[src/rtl/alu_defs.sv]
`default_nettype none
// ============================================================================
// Package  : alu_defs
// Purpose  : Shared ALU op codes, FSM state encoding and sizing constants
//            for the two-requester ALU arbiter.
// Revision : 1.0  initial release
// ============================================================================
package alu_defs;

    // Op bit 3 inverts the left operand, bit 2 inverts the right operand
    // (and supplies the carry-in), bits [1:0] select AND/OR/ADD/SLT.
    localparam logic [3:0] ALU_AND = 4'b0000;
    localparam logic [3:0] ALU_OR  = 4'b0001;
    localparam logic [3:0] ALU_ADD = 4'b0010;
    localparam logic [3:0] ALU_SLT = 4'b0011;
    localparam logic [3:0] ALU_SUB = 4'b0110;

    // Exec wait counter covers ALU_LATENCY 0..7.
    localparam int CNT_W  = 3;
    localparam int STAT_W = 16;

    typedef enum logic [1:0] {
        ST_IDLE = 2'd0,
        ST_EXEC = 2'd1,
        ST_RESP = 2'd2
    } state_t;

endpackage
`default_nettype wire

[src/rtl/rr_arb2.sv]
`default_nettype none
// ============================================================================
// Module   : rr_arb2
// Purpose  : Two-way round-robin picker. A sole requester wins outright; on a
//            tie the requester that did not win last time is chosen.
// Revision : 1.0  initial release
// ============================================================================
module rr_arb2 (
    input  logic [1:0] valid,
    input  logic       last_grant,
    output logic [1:0] grant
);

    // One-hot winner selection; last_grant is the index of the previous winner.
    always_comb begin
        grant = 2'b00;
        if (valid == 2'b11) begin
            grant = last_grant ? 2'b01 : 2'b10;
        end else begin
            grant = valid;
        end
    end

endmodule
`default_nettype wire

[src/rtl/alu32b_arbiter.sv]
`default_nettype none
// ============================================================================
// Module   : alu32b_arbiter
// Purpose  : Shares one external combinational ALU between two requesters.
//            Round-robin grant, valid/ready handshakes on request and
//            response, one operation in flight, registered result.
//            Optional macro ALU_ARB_STATS_EN adds per-requester saturating
//            16-bit grant counters (grant_cnt0, grant_cnt1).
// Revision : 1.0  initial release
// ============================================================================
module alu32b_arbiter
    import alu_defs::*;
#(
    parameter int DATA_WIDTH  = 32,
    parameter int OP_WIDTH    = 4,
    parameter int ALU_LATENCY = 0
) (
    input  logic                  clk,
    input  logic                  rst,
    input  logic                  req0_valid,
    output logic                  req0_ready,
    input  logic [OP_WIDTH-1:0]   req0_op,
    input  logic [DATA_WIDTH-1:0] req0_a,
    input  logic [DATA_WIDTH-1:0] req0_b,
    output logic                  rsp0_valid,
    input  logic                  rsp0_ready,
    output logic [DATA_WIDTH-1:0] rsp0_result,
    input  logic                  req1_valid,
    output logic                  req1_ready,
    input  logic [OP_WIDTH-1:0]   req1_op,
    input  logic [DATA_WIDTH-1:0] req1_a,
    input  logic [DATA_WIDTH-1:0] req1_b,
    output logic                  rsp1_valid,
    input  logic                  rsp1_ready,
    output logic [DATA_WIDTH-1:0] rsp1_result,
    output logic [OP_WIDTH-1:0]   alu_op,
    output logic [DATA_WIDTH-1:0] alu_left,
    output logic [DATA_WIDTH-1:0] alu_right,
    input  logic [DATA_WIDTH-1:0] alu_result
`ifdef ALU_ARB_STATS_EN
    ,
    output logic [STAT_W-1:0]     grant_cnt0,
    output logic [STAT_W-1:0]     grant_cnt1
`endif
);

    state_t                state_q,      state_d;
    logic [OP_WIDTH-1:0]   op_q,         op_d;
    logic [DATA_WIDTH-1:0] a_q,          a_d;
    logic [DATA_WIDTH-1:0] b_q,          b_d;
    logic [DATA_WIDTH-1:0] result_q,     result_d;
    logic                  owner_q,      owner_d;
    logic                  last_grant_q, last_grant_d;
    logic [CNT_W-1:0]      cnt_q,        cnt_d;

    logic [1:0]            w_grant;
    logic                  w_accept;
    logic                  w_rsp_take;

    rr_arb2 u_rr_arb2 (
        .valid      ({req1_valid, req0_valid}),
        .last_grant (last_grant_q),
        .grant      (w_grant)
    );

    // Readies are gated by rst so every output reads 0 while reset is held.
    assign w_accept   = (state_q == ST_IDLE) && !rst && (w_grant != 2'b00);
    assign req0_ready = w_accept && w_grant[0];
    assign req1_ready = w_accept && w_grant[1];

    // ALU inputs come only from capture registers: no request-to-ALU path.
    assign alu_op    = op_q;
    assign alu_left  = a_q;
    assign alu_right = b_q;

    assign rsp0_valid  = (state_q == ST_RESP) && !owner_q;
    assign rsp1_valid  = (state_q == ST_RESP) &&  owner_q;
    assign rsp0_result = rsp0_valid ? result_q : '0;
    assign rsp1_result = rsp1_valid ? result_q : '0;
    assign w_rsp_take  = owner_q ? rsp1_ready : rsp0_ready;

    // Next-state logic: accept in IDLE, count down in EXEC, hand back in RESP.
    always_comb begin
        state_d      = state_q;
        op_d         = op_q;
        a_d          = a_q;
        b_d          = b_q;
        result_d     = result_q;
        owner_d      = owner_q;
        last_grant_d = last_grant_q;
        cnt_d        = cnt_q;
        case (state_q)
            ST_IDLE: begin
                if (w_accept) begin
                    op_d         = w_grant[1] ? req1_op : req0_op;
                    a_d          = w_grant[1] ? req1_a  : req0_a;
                    b_d          = w_grant[1] ? req1_b  : req0_b;
                    owner_d      = w_grant[1];
                    last_grant_d = w_grant[1];
                    cnt_d        = CNT_W'(ALU_LATENCY);
                    state_d      = ST_EXEC;
                end
            end
            ST_EXEC: begin
                if (cnt_q == '0) begin
                    result_d = alu_result;
                    state_d  = ST_RESP;
                end else begin
                    cnt_d = cnt_q - 1'b1;
                end
            end
            ST_RESP: begin
                if (w_rsp_take) begin
                    state_d = ST_IDLE;
                end
            end
            default: state_d = ST_IDLE;
        endcase
    end

    // State and datapath registers; reset favours requester 0 first.
    always_ff @(posedge clk or posedge rst) begin
        if (rst) begin
            state_q      <= ST_IDLE;
            op_q         <= '0;
            a_q          <= '0;
            b_q          <= '0;
            result_q     <= '0;
            owner_q      <= 1'b0;
            last_grant_q <= 1'b1;
            cnt_q        <= '0;
        end else begin
            state_q      <= state_d;
            op_q         <= op_d;
            a_q          <= a_d;
            b_q          <= b_d;
            result_q     <= result_d;
            owner_q      <= owner_d;
            last_grant_q <= last_grant_d;
            cnt_q        <= cnt_d;
        end
    end

`ifdef ALU_ARB_STATS_EN
    logic [STAT_W-1:0] grant_cnt0_q, grant_cnt0_d;
    logic [STAT_W-1:0] grant_cnt1_q, grant_cnt1_d;

    // Saturating per-requester grant counters.
    always_comb begin
        grant_cnt0_d = grant_cnt0_q;
        grant_cnt1_d = grant_cnt1_q;
        if (req0_ready && (grant_cnt0_q != {STAT_W{1'b1}})) begin
            grant_cnt0_d = grant_cnt0_q + 1'b1;
        end
        if (req1_ready && (grant_cnt1_q != {STAT_W{1'b1}})) begin
            grant_cnt1_d = grant_cnt1_q + 1'b1;
        end
    end

    // Counter registers, cleared by reset.
    always_ff @(posedge clk or posedge rst) begin
        if (rst) begin
            grant_cnt0_q <= '0;
            grant_cnt1_q <= '0;
        end else begin
            grant_cnt0_q <= grant_cnt0_d;
            grant_cnt1_q <= grant_cnt1_d;
        end
    end

    assign grant_cnt0 = grant_cnt0_q;
    assign grant_cnt1 = grant_cnt1_q;
`endif

endmodule
`default_nettype wire
[config.mk]
export PLATFORM = asap7
export DESIGN_NAME = alu32b_arbiter
export DESIGN_NICKNAME = d
export VERILOG_FILES = /design/src/rtl/alu_defs.sv /design/src/rtl/rr_arb2.sv /design/src/rtl/alu32b_arbiter.sv
export SDC_FILE = /design/constraint.sdc
export NUM_CORES = 1
export LEC_CHECK = 0
export BUFFER_PORTS_ARGS = -buffer_cell BUFx2_ASAP7_75t_R
export CAP_MARGIN = 20
export CORE_MARGIN = 1
export CORE_UTILIZATION = 48
export CORNER = BC
export DETAILED_ROUTE_END_ITERATION = 8
export GPL_TIMING_DRIVEN = 0
export PLACE_DENSITY = 0.8
export SLEW_MARGIN = 40
export SYNTH_ARGS = -nofsm -noshare
export SYNTH_HDL_FRONTEND = slang
export SYNTH_SLANG_ARGS = --single-unit
[constraint.sdc]
# times in ps, capacitances in fF
create_clock -name clk -period 415 [get_ports clk]
set_input_delay 103.75 -clock clk [delete_from_list [all_inputs] [get_ports clk]]
set_output_delay 103.75 -clock clk [all_outputs]
set_load 5 [all_outputs]
* Word-level counts from Yosys, hierarchy flattened
Cells that the tools add are included.
Cells by class: multiplexer cells 15, reduce and logical (&&, ||, !) cells 16, equality and inequality tests 7, add/subtract/negate cells 1
Operators with widths (number):
- 32-bit 2-to-1 mux | 4
- 2-bit 2-to-1 mux | 5
- 2-bit != test (second input constant) | 4
- 1-bit logical AND | 6
- 3-bit 2-to-1 mux | 2
- 2-bit case mux with 3 select lines | 1
- 3-bit case mux with 2 select lines | 1
- 3-bit AND reduction | 2
- 2-bit == test (second input constant) | 2
- 4-bit 2-to-1 mux | 1
- 2-bit AND reduction | 2
- 2-bit nonzero test | 2
- 3-bit logical NOT | 1
- 3-bit by 1-bit subtractor with 3-bit output (second input constant) | 1
- 2-bit by 1-bit == test with 1-bit output (second input constant) | 1
- 1-bit logical NOT | 2
- 2-bit logical NOT | 1
- 1-bit 2-to-1 mux | 1
Storage, ports and cells: input port bits 174, logic and storage cells 47, register bits 107, output and inout bits 136

* Longest topological paths before layout
Gate-level depths: netlist (run 1).
depth after elaboration 6, mapped depth 7, mapped depth without buffers 3

* Modules after synthesis
A second synthesis (run 1) with hierarchy kept.
Second synthesis, totals: cell total of the unflattened synthesis 715, area, all modules 101.462 um^2
By module, submodules not included:
- alu32b_arbiter | times used 1, area an instance 101.185 um^2, cells an instance 712, sequential area each 40.562 um^2
- rr_arb2 | times used 1, area an instance 0.277 um^2, cells an instance 3, sequential area each 0.000 um^2

* Least setup slack after synthesis (run 1)
Ideal clock, no wire load.
path kind input -> output, start input rst, end output req0_ready, required time 311.2 ps, arrival 335.1 ps, path buffers 1, slack -23.8 ps, stages on the path 3, path through INVx1 > BUFx2 > AND4x1
On the way: word-level cells in the longest chain between the ends 4
RTL lines:
- start: declaration | line alu32b_arbiter.sv:19 | input logic rst,
- 1-bit logical NOT (no source line)
- 1-bit logical AND (2 in series) | line alu32b_arbiter.sv:67 | assign w_accept = (state_q == ST_IDLE) && !rst && (w_grant != 2'b00);
- 1-bit logical AND | line alu32b_arbiter.sv:68 | assign req0_ready = w_accept && w_grant[0];
- end: declaration | line alu32b_arbiter.sv:21 | output logic req0_ready,
No other way between the ends.

* Final worst setup path (run 1)
Same ends and word-level chain as after synthesis.

==> results of run 1 <==
-- cell families (layout without fill, tap and decap cells) --
family,Yosys count,count (layout),synth area share (%)
buffers and inverters,208,532,11.02
AND/OR/NAND/NOR,114,114,9.233
flip-flops,107,107,35.04
AO/OA/AOI/OAI,316,316,44.67
other,1,107,0.03779
-- per-stage QoR --
stage / area (µm²) / setup TNS (ps)
after floorplan: 120.4 / 0
after global placement: 146.1 / -30.67
after detailed placement: 146.8 / 0
after CTS: 148.2 / 0
after global routing: 148.2 / 0
final: 148.2 / 0
-- per-layer routing --
layer / track usage [%] / vias to the layer above
M1: - / 3443
M2: 27.33 / 5014
M3: 22.22 / 707
M4: 5.466 / 153
M5: 3.731 / 2
M6: 0 / 2
M7: 0 / -
-- placed cells by master (no fill, tap or decap), drive strengths merged, types with 3 or more instances in the layout --
cell type / instances
OAI21: 3
OA211: 137
NOR2: 65
OA31: 68
AO21: 3
AOI21: 32
AO31: 68
BUF: 418
TIEHI: 107
OAI22: 3
INV: 114
NAND2: 4
DFFASRHQN: 107
AND4: 33
OR3: 3
-- worst max-delay path by stage --
stage               slack (ps)  cells after the start         end
floorplan                   25                      3  req0_ready
global placement           -31                      5  req0_ready
detailed placement          45                      5  req0_ready
CTS                         43                      5  req0_ready
global route                36                      5  req0_ready
finish                      46                      5  req0_ready
-- cell usage after synthesis --
cell,n
NOR2x1,65
AND2x2,2
BUFx3,5
BUFx6f,10
DFFASRHQNx1,107
BUFx2,83
TIEHIx1,1
OAI21x1,3
OA21x2,2
AND3x1,2
NAND2x1,4
OR4x1,2
AO21x1,3
OA211x2,137
OA31x2,68
NAND3x2,1
INVx1,110
AO31x2,68
OAI22x1,3
AND4x1,33
OR2x2,2
AOI21x1,32
OR3x1,3
-- sequential cells by signal, indices dropped and copies added (netlist names) --
signal	cells
alu_left	32
alu_op	4
alu_right	32
cnt_q	3
last_grant_q	1
owner_q	1
result_q	32
state_q	2
-- area by class of cell --
cell class | count | area, µm²
Inverter | 110 | 4.811
Tap cell | 114 | 3.324
Fill cell | 1279 | 90.26
Sequential cell | 107 | 40.56
Tie cell | 107 | 4.680
Clock buffer | 11 | 1.166
Timing Repair Buffer | 309 | 23.02
Buffer | 98 | 7.975
Clock inverter | 4 | 0.3208
Multi-Input combinational cell | 430 | 62.39
-- worst register-to-register path: cells and delay by family, from the launching register on --
family | cells | stage delay [ps]
flip-flops | 1 | 55
AO/OA/AOI/OAI | 1 | 30
AND/OR/NAND/NOR | 2 | 53
buffers and inverters | 2 | 45
-- power by group through the flow --
stage	registers (mW)	logic [mW]	clock network (mW)
after floorplan	0.800	1.28	0
after global routing	0.809	1.70	0.213
after CTS	0.800	1.65	0.204
after global placement	0.811	1.63	0
final	0.799	1.64	0.202
after detailed placement	0.814	1.64	0
==> results.cfg, run 1 <==
[global_route]
grt_pass1_wl_um = 4691
grt_util_all_layers_pct = 11.88
grt_overflow = 0
grt_max_degree = 44
grt_pass1_vias = 9025

[timing]
fin_ws_ps = 45.79
worst_slew_pin_slew_ps = 91.82
finalCritPeriodShare_pct = 88.97
final_hold_viol_count = 0
hold_ws_ps = 44.37
relSlewSlack_pct = 71.30
fin_crit_ps = 369.2
setup_violations = 0
rsz0062_at_grt = false
clock.fmax_mhz = 2708
clock_skew_ps = 3.038
drv_slew = 0

[finish]
final-instance-count-excl-fill = 1290
area_growth_pct = 28.08
final_util_pct = 62.16
drive_gt1_share_pct = 59.69
antennaDiodeCount = 0
nNetsFinal = 1346

[critical_path]
r2r_end = alu_right[30]
cp_data_arrival_time_ps = 265
r2r-start = state_q[0]
worstPathCellList = BUFx2 -> INVx1 -> BUFx4 -> AND4x1 -> BUFx2
crit_path_start = rst
reg2reg_slack_ps = 221
cp.required_ps = 311
cp_max_fo = 43
reg2regPathDepth = 5
cp_top_family = buffers and inverters
cpMostUsedCell = BUFx2
endpoint_kind = primary output
critPathSlowestCell = BUFx4
critPathLaunchType = input pin
critPathKind = in -> out
slowest_delay_ps = 60
path_buf_inv = 4

[pwr]
power_per_cell_area_nw_per_um2 = 17840
swShare_pct = 44.79
seq_power_share_pct = 30.2
combPwrFrac_pct = 62.1
clkPwrFrac_pct = 7.6
p_int_mw = 1.460
ir_worst_vdd_mv = 5.672
p_sw_mw = 1.184
p_leak_nw = 67.54
finalPower_mw = 2.644

[cts]
clock-sinks = 107
htree_levels = 3
postCtsSetupBuffers = 0
cts-buffers-inserted = 9
cts.hold.buffers_added = 0
clock_latency_ps = 50
cts_resized = 0
cts_root_buf = BUFx4
cts_tree = done
clk_path_buf_depth = 2
clk_pin_slew_ps = 22

[yosys]
syn_area_um2 = 115.8
synthDominantCellAreaShare_pct = 35.04
yosys_warnings = 1
synthCells = 746
yosysUniqueCellTypes = 23
ys_seq_elements = 107
ys_seq_area_share_pct = 35.04
yosys.area.top_type = DFFASRHQNx1
postSynthAreaPerCell_um2 = 0.1552
yosys-top-cells-area = DFFASRHQNx1 35%, OA211x2 14%, AO31x2 14%

[worst_hold_path]
hold_path.class = reg -> reg
holdCritStartpoint = owner_q
hold_path_depth = 1
hold_end = owner_q

[drt]
viasPerCell = 7.226
wl_m3_um = 1380
drtAntennaViolNets = 0
drt-m2-wl_um = 1073
route.m4.wl_um = 447
drc = 0
drt_iter0_drc = 247
routed_wl_um = 3051
detail_route.wl_per_cell_um = 2.365
drt-pass1-iter-count = 4
vias = 9321

[place]
dp_cells = 1275
hpwl_um = 2426
pre_cts_slack_ps = 45.10
place_congestion = 0.5800
portBuffers = 307

[floorplan]
dieArea_um2 = 307.2
ios = 310
die_height_um = 17.53
die_width_um = 17.53
core-area_um2 = 238.5
row_count = 57
initial_core_util_pct = 48.53

[run_status]
outcome = finished, final reports clean

[run]
max-cap-violations = 0
(Power assumes the default switching activity.)
==> run 2: changes to the inputs <==
Settings changed: CORE_UTILIZATION 48 to 45, PLACE_DENSITY 0.8 to 0.76.
==> results.cfg, run 2 (synthesized netlist as in run 1, its figures left out) <==
[drt]
vias = 9253
drt-pass1-iter-count = 4
detail_route.wl_per_cell_um = 2.376
drc = 0
routed_wl_um = 3074
drt_iter0_drc = 199
drtAntennaViolNets = 0
viasPerCell = 7.151

[floorplan]
dieArea_um2 = 325.4
die_height_um = 18.04
ios = 310
core-area_um2 = 254.6
initial_core_util_pct = 45.46
die_width_um = 18.04
row_count = 59

[critical_path]
r2r_end = alu_right[30]
cp_max_fo = 32
reg2reg_slack_ps = 218
slowest_delay_ps = 55
reg2regPathDepth = 5
cp.required_ps = 311
critPathLaunchType = input pin
cp_data_arrival_time_ps = 259
path_buf_inv = 4
cp_top_family = buffers and inverters
critPathSlowestCell = BUFx4
critPathKind = in -> out
endpoint_kind = primary output
r2r-start = state_q[0]
cpMostUsedCell = BUFx2
worstPathCellList = BUFx2 -> INVx1 -> BUFx4 -> AND4x1 -> BUFx2

[timing]
worst_slew_pin_slew_ps = 72.03
finalCritPeriodShare_pct = 87.38
clock_skew_ps = 3.648
rsz0062_at_grt = false
setup_violations = 0
clock.fmax_mhz = 2758
final_hold_viol_count = 0
fin_ws_ps = 52.38
relSlewSlack_pct = 77.49
fin_crit_ps = 362.6
hold_ws_ps = 43.71
drv_slew = 0

[place]
dp_cells = 1279
place_congestion = 0.5686
portBuffers = 307
hpwl_um = 2445
pre_cts_slack_ps = 52.45

[run_status]
outcome = finished, final reports clean

[cts]
htree_levels = 3
cts_root_buf = BUFx4
clock-sinks = 107
postCtsSetupBuffers = 0
clk_pin_slew_ps = 22
cts_tree = done
cts_resized = 0
cts-buffers-inserted = 9
clk_path_buf_depth = 2
clock_latency_ps = 50
cts.hold.buffers_added = 0

[finish]
drive_gt1_share_pct = 59.69
final-instance-count-excl-fill = 1294
nNetsFinal = 1346
area_growth_pct = 28.33
layout_common_cells = 390 x BUFx2, 137 x OA211x2, 110 x INVx1
final_util_pct = 58.34
antennaDiodeCount = 0
final_common_cell = BUFx2

[global_route]
grt_pass1_vias = 8913
grt_max_degree = 46
grt_pass1_wl_um = 4664
grt_util_all_layers_pct = 11.17
grt_overflow = 0

[pwr]
ir_worst_vdd_mv = 5.735
p_leak_nw = 67.52
power_per_cell_area_nw_per_um2 = 17810

[worst_hold_path]
holdCritStartpoint = owner_q
hold_path.class = reg -> reg
hold_path_depth = 1
hold_end = owner_q

[run]
max-cap-violations = 0
run 2: changes by cell type in the layout (fill, tap and decap cells not counted), sizes merged:
cell     change
CKINVDC      +1
BUF          -1
run 2: cell type report:
type,instances,area [µm²]
Buffer,98,7.975
Clock inverter,5,0.6707
Sequential cell,107,40.56
Inverter,110,4.811
Fill cell,1368,106.1
Multi-Input combinational cell,430,62.39
Tap cell,118,3.441
Timing Repair Buffer,309,23.02
Tie cell,107,4.680
Clock buffer,10,0.9914
run 2: per-stage QoR:
| stage | cell area (µm²) | setup TNS (ps) | total power, mW |
|---|---|---|---|
| 6_report | 148.5 | 0 | 2.646 |
| 5_1_grt | 148.5 | 0 | 2.730 |
| 4_1_cts | 148.5 | 0 | 2.656 |
| 3_5_place_dp | 146.9 | 0 | 2.460 |
| 3_3_place_gp | 146.2 | -31.07 | 2.444 |
| 2_1_floorplan | 120.4 | 0 | 2.083 |
run 2: power by group:
part           switching [mW]  leakage [nW]  total, mW  internal [mW]
Clock                   0.137          1.08      0.202         0.0643
Combinational           0.935          53.4       1.64          0.710
Sequential              0.122          13.0      0.799          0.678
run 2: worst max-delay path by stage:
stage | start | endpoint | cells past startpoint
2_1_floorplan | rst | req0_ready | 3
3_3_place_gp | rst | req0_ready | 5
3_5_place_dp | rst | req0_ready | 5
4_1_cts | rst | req0_ready | 5
5_1_grt | rst | req0_ready | 5
6_report | rst | req0_ready | 5
run 2: routing by layer:
metal,GRT usage (%),routed length [µm]
M2,24.11,1070
M3,21.60,1399
M4,6.203,458
M5,3.176,145
M6,0,0
M7,0,0
